$ cat config.mk
export PLATFORM = ihp-sg13g2
export DESIGN_NAME = random_design
export DESIGN_NICKNAME = d
export VERILOG_FILES = /design/src/rtl/random_pkg.sv /design/src/rtl/lfsr16.sv /design/src/rtl/random_design.sv
export SDC_FILE = /design/constraint.sdc
export NUM_CORES = 1
export LEC_CHECK = 0
export BUFFER_PORTS_ARGS = -buffer_cell sg13g2_buf_1
export CELL_PAD_IN_SITES_DETAIL_PLACEMENT = 1
export CELL_PAD_IN_SITES_GLOBAL_PLACEMENT = 1
export CORE_UTILIZATION = 50
export DETAILED_ROUTE_END_ITERATION = 7
export PLACE_DENSITY_LB_ADDON = 0.08
export SYNTH_ARGS = -nofsm -noshare
export SYNTH_HDL_FRONTEND = slang
export SYNTH_SLANG_ARGS = --single-unit
$ cat constraint.sdc
create_clock -name CLK -period 3 [get_ports CLK]
set_input_delay 0.6 -clock CLK [delete_from_list [all_inputs] [get_ports CLK]]
set_output_delay 0.6 -clock CLK [all_outputs]
set_load 0.02 [all_outputs]
$ cat src/rtl/random_pkg.sv
// Shared constants and helpers for the card-value random generator.
// Holds the LFSR geometry and the card-value reduction.
package random_pkg;

  localparam int LFSR_W = 16;
  localparam logic [LFSR_W-1:0] DEFAULT_SEED = 16'hACE1;

  // Feedback taps at bits 15, 13, 12 and 10 (x^16+x^14+x^13+x^11+1)
  localparam logic [LFSR_W-1:0] TAP_MASK = 16'hB400;

  localparam int DEFAULT_MAX_CARD = 10;

  // Remainder against a constant divisor; synthesizes to a combinational reduction
  function automatic logic [3:0] to_card(input logic [LFSR_W-1:0] value,
                                         input logic [LFSR_W-1:0] max_card);
    logic [LFSR_W-1:0] sum;
    sum = (value % max_card) + LFSR_W'(1);
    return sum[3:0];
  endfunction

endpackage

$ cat src/rtl/lfsr16.sv
// Free-running 16-bit Fibonacci LFSR, reloaded with the seed on reset.
// The seed must be nonzero; the all-zero state is never reached.
module lfsr16
  import random_pkg::*;
(
  input  logic              clk,
  input  logic              rst_n,
  input  logic [LFSR_W-1:0] seed,
  output logic [LFSR_W-1:0] state
);

  logic fb;

  assign fb = ^(state & TAP_MASK);

  always_ff @(posedge clk) begin
    if (!rst_n) begin
      state <= seed;
    end else begin
      state <= {state[LFSR_W-2:0], fb};
    end
  end

endmodule

$ cat src/rtl/random_design.sv
// Card draw: on each rising edge of EN, latch (lfsr mod MAX_CARD)+1
// and hold it on r3..r0; zero means no card drawn since reset.
module random_design
  import random_pkg::*;
#(
  parameter logic [LFSR_W-1:0] SEED     = DEFAULT_SEED,
  parameter int                MAX_CARD = DEFAULT_MAX_CARD
)
(
  input  logic CLK,
  input  logic CLR,
  input  logic EN,
  output logic r3,
  output logic r2,
  output logic r1,
  output logic r0
);

  // A zero seed would lock the LFSR, so substitute 1
  localparam logic [LFSR_W-1:0] SEED_EFF = (SEED == '0) ? LFSR_W'(1) : SEED;

  logic [LFSR_W-1:0] lfsr;
  logic              en_d;
  logic [3:0]        card;

  lfsr16 u_lfsr (
    .clk   (CLK),
    .rst_n (CLR),
    .seed  (SEED_EFF),
    .state (lfsr)
  );

  // Draw uses the pre-edge LFSR value; holding EN high draws only once
  always_ff @(posedge CLK) begin
    if (!CLR) begin
      en_d <= 1'b0;
      card <= '0;
    end else begin
      en_d <= EN;
      if (EN && !en_d) begin
        card <= to_card(lfsr, LFSR_W'(MAX_CARD));
      end
    end
  end

  assign {r3, r2, r1, r0} = card;

endmodule

==> reports/qor.yml, run 1 <==
worst_setup_path:
  crit_chain: "buf_8 -> xnor2_1 -> nand2_1 -> a21o_1 -> o21ai_1 -> buf_8 -> mux4_1 -> buf_8 -> nor4_2 -> buf_1 -> nor3_2 -> a221oi_1 -> buf_2 -> a21oi_2 -> a22oi_1 -> or2_1 -> nand3_1 -> buf_2 -> nand2_2 -> mux2_1 -> a221oi_1"
  crit_fanout: 7
  cp-end-kind: "flop"
  rrSetupSlack_ns: -0.04
  worstPathRequired_ns: 3.05
  rr_endpoint: "card[1]"
  crit_cells: 21
  worstSetupEndpoint: "card[1]"
  critical_path_class: "flop to flop"
  cp_common_cell: "buf_8"
  worstSetupStartpointType: "flop"
  worst-path-buf-inv: 6
  slowest_stage: "mux4_1"
  reg2reg_depth: 21
  regToRegStartpoint: "u_lfsr.state[14]"
  crit_family: "compound AO/OA/AOI/OAI gates"
  slowest_delay_ns: 0.27
  worstSetupStartpoint: "u_lfsr.state[14]"
  arrival_ns: 3.09
cells_and_area:
  layout.nets: 481
  diodes: 0
  multi_input_area_mm2: 0.00348
  drive_gt1_share_pct: 17.1
  area_delta_synth_final_pct: 9.55
  regArea_mm2: 0.00104
  fillers: 758
floorplanning:
  io_pins: 7
  n_tap_cell: 0
  fp.dieH_um: 138
  die_w_um: 138
  initial_core_util_pct: 52.4
  design.die.area_mm2: 0.0189
  core_mm2: 0.0100
  rows: 26
routing:
  drt_wl_total_um: 12100
  initialDrtViolationCount: 270
  wire_per_inst_um: 25.3
  drc: 0
  dr_total_vias: 3193
  viasPerCell: 6.67
  firstDrtPassIters: 4
  postRouteAntennaNets: 0
timing:
  max_freq_mhz: 329
  grt_setup_unrepaired: "yes"
  setup_viol: 1
  holdWs_ns: 0.313
  drv_slew: 0
  setup_ws_ns: -0.0360
  fin_crit_ns: 3.04
  period_share_pct: 101
  maxSlewHeadroom_pct: 88.2
  timing_hold_violations_final: 0
  worst_pin_slew_ns: 0.296
  fanout_violations: 0
  fin_skew_ns: 0.00416
synthesis:
  seq_area_frac_synth_pct: 19.5
  synthCells: 402
  ys_ff_latch: 21
  synth_top_area_share_pct: 19.5
  yosysTopAreaCell: "dfrbpq_1"
  synth_warnings: 1
  syn_area_mm2: 0.00527
  avgSynthCellArea_um2: 13.1
  ys_types: 40
  synth.area.top_cells: "dfrbpq_1 (20%), buf_8 (8.1%), nor2_1 (6.2%)"
grt:
  grt_usage_pct: 8.06
  grt_first_pass_wirelength_um: 18600
  antenna_found_initial: 0
  grt_pass1_vias: 3068
  grt_start_max_net_pins: 9
  overflow: 0
clock_tree:
  clkSinkCount: 21
  path_clk_slew_ns: 0.05
  cts_htree_levels: 2
  clock_path_buffers: 2
  cts-root-buf: "buf_4"
  cts_tree: "done"
  cts_made_buffers: 5
  worstSkewPairLatency_ns: 0.19
power:
  ir_worst_vdd_mv: 2.15
  leakage_nw: 245
  switching_share_pct: 35.3
  seq_power_share_pct: 35.9
  combPwrFrac_pct: 52.9
  p_clk_share_pct: 11.2
  switching_power_mw: 0.406
  p_total_mw: 1.15
  power_density_mw_per_mm2: 200
  intPower_mw: 0.745
hold_path:
  hold_path_class: "flop to flop"
  hold_depth: 2
status:
  status: "finished, violations left"
  failed_checks: "setup timing"
placed_design:
  portBuffers: 6
  pre_cts_ws_ns: -0.0527
  dp_hpwl_um: 8920
  gp_congestion: 0.453
flow_run:
  max-cap-violations: 0
## tightest hold or removal path: stages (launching register included)
cell and delay [ns]:
dfrbpq_1 0.18, nand2_1 0.04, a221oi_1 0.06
## sequential cells by signal (all words and copies together), names as in the netlist
register	cells
card	4
u_lfsr.state	16
en_d	1
## final cells by class
type / instances / area share [%]
Multi-Input combinational cell: 321 / 60.3
Sequential cell: 21 / 18.0
Clock buffer: 5 / 1.26
Timing Repair Buffer: 90 / 15.8
Inverter: 18 / 1.76
Tie cell: 21 / 2.64
Clock inverter: 3 / 0.283
## how the worst min path moves through the flow
stage | from | to | slack (ns)
after floorplan | card[0] | card[0] | 0.34
after global placement | card[0] | card[0] | 0.29
after detailed placement | card[1] | card[1] | 0.30
after CTS | card[1] | card[1] | 0.31
after global routing | card[1] | card[1] | 0.33
final | card[1] | card[1] | 0.31
## through the flow
| step | utilization [%] | std cells | area (µm²) | TNS [ns] |
|---|---|---|---|---|
| 2_1_floorplan | - | 422 | 5410 | 0 |
| 3_3_place_gp | 52.1 | 442 | 5240 | 0 |
| 3_5_place_dp | 52.1 | 442 | 5240 | -0.103 |
| 4_1_cts | 53.4 | 454 | 5370 | 0 |
| 5_1_grt | 57.4 | 479 | 5770 | -0.667 |
| 6_report | 57.4 | 479 | 5770 | -0.0360 |
## placed cells by master, fill, tap and decap left out, types with 10 or more instances in the layout
cell type / n
buf_8: 12
a21oi_1: 16
nand2_1: 35
buf_2: 18
a22oi_1: 17
nand3_1: 14
tiehi: 21
buf_1: 56
nor4_1: 10
dfrbpq_1: 16
o21ai_1: 27
nand4_1: 10
inv_1: 19
nor2_1: 44
and2_1: 13
a221oi_1: 13
## cell usage after synthesis
cell,number
nor2_1,45
nand2_1,38
o21ai_1,27
dfrbpq_1,21
a21oi_1,20
buf_8,18
a22oi_1,17
inv_1,16
and2_1,15
nand3_1,14
nor4_1,14
a221oi_1,13
buf_2,10
nand4_1,10
nor3_1,10
a21o_1,9
buf_4,9
or2_1,9
mux2_1,8
or3_1,8
and3_1,7
nand2b_1,7
or4_1,7
nor2b_1,6
xnor2_1,6
and4_1,5
nand3b_1,5
nor4_2,5
nor3_2,4
nor2b_2,3
buf_1,2
buf_16,2
inv_2,2
mux4_1,2
nand2_2,2
xor2_1,2
a21o_2,1
mux2_2,1
nor2_2,1
tiehi,1
## cells by family after synthesis
kind of cell	share of synthesized area [%]
AND/OR/NAND/NOR	39.7
AO/OA/AOI/OAI	17.6
buffers and inverters	16.2
flip-flops	19.5
multiplexers	4.58
XOR/XNOR	2.21
other	0.138
## power groups by stage
stage                     sequential [mW]  combinational (mW)  clock [mW]
final                               0.413               0.609       0.129
after CTS                           0.411               0.529       0.133
after global placement              0.414               0.500           0
after detailed placement            0.415               0.514           0
after floorplan                     0.414               0.458           0
after global routing                0.415               0.664       0.147
## metal layers
metal	vias to the layer above	track usage (%)	part of all wire, %	routed length [µm]
Metal1	1591	-	-	-
Metal2	1482	22.5	56	6750
Metal5	-	0	0	0
Metal4	0	0.219	6.1	737
Metal3	120	11.0	38	4630
## repair_timing
action                     4_1_cts  5_1_grt
setup buffers                    4       25
pin swaps                        3       22
cloned                           0        0
hold buffers                     0        0
resized for setup                2       43
setup endpoints to repair        3        3
(Power assumes the default switching activity.)
==> run 2: changes to the inputs <==
--- a/config.mk
+++ b/config.mk
@@ -8,6 +8,7 @@
 export BUFFER_PORTS_ARGS = -buffer_cell sg13g2_buf_1
 export CELL_PAD_IN_SITES_DETAIL_PLACEMENT = 1
 export CELL_PAD_IN_SITES_GLOBAL_PLACEMENT = 1
+export CORE_ASPECT_RATIO = 0.8
 export CORE_UTILIZATION = 50
 export DETAILED_ROUTE_END_ITERATION = 7
 export PLACE_DENSITY_LB_ADDON = 0.08
==> run 2 against run 1 <==
- the flow still finishes with violations (setup timing)
- sequential cell count unchanged
- sequential power about the same
- global-route usage up 0.61 points
- clock power about the same
- die area up 0.23%
- fmax down 1.4%
- total power up 0.81%
- hold slack worse by 0.00097 ns
- worst setup slack worse by 0.043 ns
- utilization up 1.8 points
- cell count up 3.3%
- clock skew down 0.0020 ns
==> reports/qor.yml, run 2 (synthesis gave the netlist of run 1 again) <==
grt:
  overflow: 0  # unchanged
  grt_start_max_net_pins: 9  # unchanged
  antenna_found_initial: 0  # unchanged
  grt_first_pass_wirelength_um: 19600  # +5.7%
  grt_usage_pct: 8.67  # +0.61 points
  grt_pass1_vias: 3270  # +6.6%
worst_setup_path:
  arrival_ns: 3.15  # +0.06 ns
  critical_path_class: "flop to flop"
  crit_fanout: 7  # unchanged
  worstSetupStartpointType: "flop"
  cp-end-kind: "flop"
  worstPathRequired_ns: 3.07  # +0.02 ns
timing:
  worst_pin_slew_ns: 0.279  # -0.0173 ns
  holdWs_ns: 0.312  # -0.000967 ns
  period_share_pct: 103  # +1.4 points
  setup_viol: 3  # +2
  setup_ws_ns: -0.0789  # -0.0429 ns
  fanout_violations: 0  # unchanged
  drv_slew: 0  # unchanged
  maxSlewHeadroom_pct: 88.9  # +0.69 points
  fin_skew_ns: 0.00215  # -0.00201 ns
  timing_hold_violations_final: 0  # unchanged
  grt_setup_unrepaired: "yes"
  fin_tns_setup_ns: -0.163  # -0.127 ns
  fin_crit_ns: 3.08  # +0.0429 ns
  max_freq_mhz: 325  # -1.4%
cells_and_area:
  fin_util_pct: 59.2  # +1.8 points
  drive_gt1_share_pct: 17.4  # +0.25 points
  largest_reg_flops: 16  # unchanged
  finalInstanceArea_mm2: 0.00588  # +1.9%
  instances_no_fill: 495  # +3.3%
  area_delta_synth_final_pct: 11.6
  diodes: 0  # unchanged
  layout_commonest_cell: "buf_1"
  top_register: "u_lfsr.state"
  regArea_mm2: 0.00104  # +0.17%
  fillers: 788  # +4.0%
  multi_input_area_mm2: 0.00349  # +0.52%
  final_cell_mix: "buf_1 (68), nor2_1 (43), nand2_1 (38)"
  top_regs: "u_lfsr.state x16, card x4, en_d x1"
  layout.nets: 497  # +3.3%
hold_path:
  hold_path_class: "flop to flop"
placed_design:
  dp_hpwl_um: 9260  # +3.8%
  gp_congestion: 0.499  # +10%
  dp_cells: 446  # +0.90%
  place_area_mm2: 0.00521  # -0.45%
  pre_cts_ws_ns: -0.0790  # -0.0263 ns
  portBuffers: 6  # unchanged
routing:
  drc: 0  # unchanged
  dr_total_vias: 3200  # +0.22%
  firstDrtPassIters: 4  # unchanged
  route.metal3.wl_um: 5710  # +23%
  initialDrtViolationCount: 184  # -32%
  wl_metal4_um: 469  # -36%
  drt_wl_total_um: 12900  # +6.1%
  wl_metal2_um: 6680  # -1.1%
  wire_per_inst_um: 26.0  # +2.7%
  postRouteAntennaNets: 0  # unchanged
  viasPerCell: 6.46  # -3.0%
clock_tree:
  path_clk_slew_ns: 0.04  # about the same
  clock_path_buffers: 2  # unchanged
  holdBufCountCts: 0  # unchanged
  cts-root-buf: "buf_4"
  cts_tree: "done"
  clkSinkCount: 21  # unchanged
  worstSkewPairLatency_ns: 0.19  # about the same
  cts_made_buffers: 5  # unchanged
  cts_htree_levels: 2  # unchanged
floorplanning:
  initial_core_util_pct: 53.0  # +0.61 points
  core_mm2: 0.00993  # -1.2%
  io_pins: 7  # unchanged
  design.die.area_mm2: 0.0190  # +0.23%
  rows: 23  # -12%
  fp.dieH_um: 127  # -7.9%
  n_tap_cell: 0  # unchanged
  die_w_um: 150  # +8.8%
power:
  leakage_nw: 217  # -11%
  ir_worst_vdd_mv: 2.20  # +2.6%
  p_total_mw: 1.16  # +0.81%
  power_density_mw_per_mm2: 197  # -1.1%
status:
  status: "finished, violations left"
  failed_checks: "setup timing"
flow_run:
  max-cap-violations: 0  # unchanged
## run 2: cell types whose count changed in the layout (fill, tap and decap cells not counted), moves of 2 or more
cell,before,now
and2_1,13,15
nor4_2,9,12
nor4_1,10,7
buf_1,56,68
nand2_2,5,2
and2_2,2,0
nand2_1,35,38
buf_8,12,10
buf_2,18,25
## run 2: metal layers
metal   up-vias  global-route usage (%)  share of wire, %
Metal2     1496                    20.8                52
Metal4        0                   0.315               3.6
Metal3       92                    14.3                44
Metal1     1612                       -                 -
Metal5        -                       0                 0
## run 2: critical path, stage by stage (launching register included)
cell,delay [ns]
dfrbpq_2,0.24
buf_1,0.12
nor2b_2,0.10
a22oi_1,0.14
or2_1,0.14
buf_1,0.07
nand4_1,0.15
a21oi_2,0.11
a22oi_1,0.13
buf_2,0.12
buf_1,0.07
or4_1,0.20
o21ai_1,0.11
a221oi_1,0.09
mux2_1,0.18
and3_2,0.17
buf_1,0.09
buf_1,0.07
a21o_1,0.08
nand3_1,0.12
buf_2,0.14
or4_1,0.17
a21oi_1,0.10
nor4_2,0.06
## run 2: power by group
part	internal (mW)	switching (mW)
Clock	0.0644	0.0647
Sequential	0.399	0.0161
Combinational	0.282	0.334
## run 2: path summary, 6_finish.rpt
kind	from	to	slack, ns	cells after the start
setup / recovery	u_lfsr.state[13]	card[2]	-0.08	23
hold / removal	card[1]	card[1]	0.31	2
setup reg to reg	u_lfsr.state[13]	card[2]	-0.08	23
hold reg to reg	card[1]	card[1]	0.31	2
## run 2: timing repair
| item | 4_1_cts | 5_1_grt |
|---|---|---|
| resized for setup | 4 | 49 |
| setup buffers | 7 | 36 |
| endpoints found under the setup margin | 3 | 3 |
| pin swaps | 5 | 43 |
## run 2: cell type report
class,instances,share of cell area [%]
clock buffer,5,1.23
timing repair buffer,106,17.0
multi-input combinational,321,59.5
sequential,21,17.7
inverter,18,1.73
clock inverter,3,0.278
tie,21,2.59
==> run 3: changes to the inputs <==
--- a/config.mk
+++ b/config.mk
@@ -5,11 +5,12 @@
 export SDC_FILE = /design/constraint.sdc
 export NUM_CORES = 1
 export LEC_CHECK = 0
+export ABC_CLOCK_PERIOD_IN_PS = 2530
 export BUFFER_PORTS_ARGS = -buffer_cell sg13g2_buf_1
-export CELL_PAD_IN_SITES_DETAIL_PLACEMENT = 1
+export CELL_PAD_IN_SITES_DETAIL_PLACEMENT = 0
 export CELL_PAD_IN_SITES_GLOBAL_PLACEMENT = 1
 export CORE_ASPECT_RATIO = 0.8
-export CORE_UTILIZATION = 50
+export CORE_UTILIZATION = 46
 export DETAILED_ROUTE_END_ITERATION = 7
 export PLACE_DENSITY_LB_ADDON = 0.08
 export SYNTH_ARGS = -nofsm -noshare
==> constraint.sdc (replaced) <==
create_clock -name CLK -period 2.53 [get_ports CLK]
set_input_delay 0.506 -clock CLK [delete_from_list [all_inputs] [get_ports CLK]]
set_output_delay 0.506 -clock CLK [all_outputs]
set_load 0.02 [all_outputs]
==> run 3 against run 2 <==
- the flow still finishes with violations (setup timing)
- register-to-register slack worse by 0.35 ns
- fmax grew 4.0%
- clock-buffer cell count did not move
- non-clock buffer count increased by 57
- clock power increased by 19%
- sequential cell count unchanged
- clock skew grew 0.0046 ns
- cell count increased by 12%
- hold slack worse by 0.0017 ns
- worst setup slack got worse by 0.35 ns
- largest power group unchanged
- highest routed layer unchanged
==> reports/qor.yml, run 3 (synthesis gave the netlist of run 1 again) <==
cells_and_area:
  top_register: "u_lfsr.state"
  layout.nets: 554  # +11%
  finalInstanceArea_mm2: 0.00637  # +8.4%
  final_cell_mix: "buf_1 (122), nor2_1 (43), nand2_1 (36)"
  top_regs: "u_lfsr.state x16, card x4, en_d x1"
  area_delta_synth_final_pct: 21.0
  largest_reg_flops: 16  # unchanged
  fin_util_pct: 59.0  # -0.17 points
  diodes: 0  # unchanged
  instances_no_fill: 552  # +12%
  drive_gt1_share_pct: 15.8  # -1.6 points
  layout_commonest_cell: "buf_1"
  fillers: 629  # -20%
placed_design:
  gp_congestion: 0.463  # -7.2%
  place_area_mm2: 0.00582  # +12%
  dp_hpwl_um: 8950  # -3.4%
  dp_cells: 509  # +14%
  portBuffers: 6  # unchanged
routing:
  drc: 0  # unchanged
  drt_wl_total_um: 11800  # -7.9%
  wire_per_inst_um: 21.4  # -17%
  firstDrtPassIters: 4  # unchanged
  viasPerCell: 6.13  # -5.3%
  postRouteAntennaNets: 0  # unchanged
  initialDrtViolationCount: 237  # +29%
  dr_total_vias: 3381  # +5.7%
grt:
  grt_usage_pct: 7.73  # -0.94 points
  overflow: 0  # unchanged
  antenna_found_initial: 0  # unchanged
  grt_first_pass_wirelength_um: 19200  # -2.4%
  grt_start_max_net_pins: 9  # unchanged
  grt_pass1_vias: 3351  # +2.5%
timing:
  fin_skew_ns: 0.00676  # +0.00461 ns
  fin_crit_ns: 2.96  # -0.119 ns
  max_freq_mhz: 338  # +4.0%
  grt_setup_unrepaired: "yes"
  holdWs_ns: 0.311  # -0.00169 ns
  setup_ws_ns: -0.430  # -0.351 ns
  worst_pin_slew_ns: 0.260  # -0.0183 ns
  maxSlewHeadroom_pct: 89.6  # +0.73 points
  fanout_violations: 0  # unchanged
  period_share_pct: 117  # +14 points
  setup_viol: 3  # unchanged
  timing_hold_violations_final: 0  # unchanged
  drv_slew: 0  # unchanged
worst_setup_path:
  worstSetupStartpointType: "flop"
  crit_chain: "buf_8 -> and2_2 -> a22oi_1 -> buf_1 -> nor3_2 -> nor3_2 -> nand3_1 -> mux4_1 -> buf_1 -> a221oi_1 -> nor4_2 -> o21ai_1 -> nand2_2 -> and3_2 -> mux2_1 -> nand4_1 -> buf_1 -> nor2_2 -> mux2_1 -> a21oi_2"
  slowest_delay_ns: 0.29  # +0.05 ns
  cp-end-kind: "flop"
  critical_path_class: "flop to flop"
  slowest_stage: "mux4_1"
  crit_fanout: 7  # unchanged
  worstPathRequired_ns: 2.60  # -0.47 ns
  arrival_ns: 3.03  # -0.12 ns
  cp_common_cell: "buf_1"
floorplanning:
  die_w_um: 155  # +3.3%
  initial_core_util_pct: 48.8  # -4.3 points
  n_tap_cell: 0  # unchanged
  rows: 24  # +4.3%
  fp.dieH_um: 131  # +3.1%
  core_mm2: 0.0108  # +8.7%
  io_pins: 7  # unchanged
  design.die.area_mm2: 0.0202  # +6.4%
clock_tree:
  worstSkewPairLatency_ns: 0.19  # about the same
  clkSinkCount: 21  # unchanged
  cts-root-buf: "buf_4"
  path_clk_slew_ns: 0.05  # about the same
  holdBufCountCts: 0  # unchanged
  cts_made_buffers: 5  # unchanged
  cts_htree_levels: 2  # unchanged
  clock_path_buffers: 2  # unchanged
  cts_tree: "done"
power:
  p_total_mw: 1.42  # +23%
  ir_worst_vdd_mv: 4.31  # +96%
  leakage_nw: 310  # +42%
  power_density_mw_per_mm2: 224  # +13%
hold_path:
  hold_path_class: "flop to flop"
status:
  failed_checks: "setup timing"
  status: "finished, violations left"
flow_run:
  max-cap-violations: 0  # unchanged
-- run 3: metal layers --
layer / track usage [%] / routed length [µm] / up-vias
Metal1: - / - / 1734
Metal2: 18.2 / 5770 / 1548
Metal3: 13.2 / 5630 / 99
Metal4: 0 / 443 / 0
Metal5: 0 / 0 / -
-- run 3: path summary, 6_finish.rpt --
kind | from | endpoint | slack, ns | depth (start not counted)
max | u_lfsr.state[10] | card[3] | -0.43 | 20
min | card[0] | card[0] | 0.31 | 2
max reg2reg | u_lfsr.state[10] | card[3] | -0.43 | 20
min reg2reg | card[0] | card[0] | 0.31 | 2
-- run 3: where the power goes --
group	internal [mW]	switching, mW
Clock	0.0764	0.0763
Sequential	0.473	0.0191
Combinational	0.389	0.391
Total	0.938	0.487
-- run 3: stage by stage --
step | setup WS (ns) | TNS, ns
after floorplan | -0.128 | -0.221
after global placement | -0.407 | -1.20
after detailed placement | -0.479 | -1.41
after CTS | -0.330 | -0.965
after global routing | -0.611 | -1.81
final | -0.430 | -1.28
-- run 3: cell type report --
cell class	count	area [µm²]	share of cell area (%)
sequential	21	1040	16.3
tie	21	152	2.39
multi-input combinational	321	3470	54.5
clock buffer	5	72.6	1.14
clock inverter	3	16.3	0.256
timing repair buffer	163	1520	23.8
inverter	18	102	1.59
-- run 3: worst max-delay path, delay by kind of cell, from the launching register on --
| family | cells | cell delay, ns |
|---|---|---|
| buffers and inverters | 4 | 0.45 |
| DFF | 1 | 0.23 |
| AOI/OAI and AO/OA | 4 | 0.57 |
| and+or+nand+nor | 9 | 0.97 |
| muxes | 3 | 0.61 |
-- run 3: timing repair --
action / 4_1_cts / 5_1_grt
setup buffers: 27 / 9
endpoints found under the setup margin: 3 / 3
endpoints found under the hold margin: 0 / 0
gates resized for setup: 16 / 12
pin swaps: 27 / 25
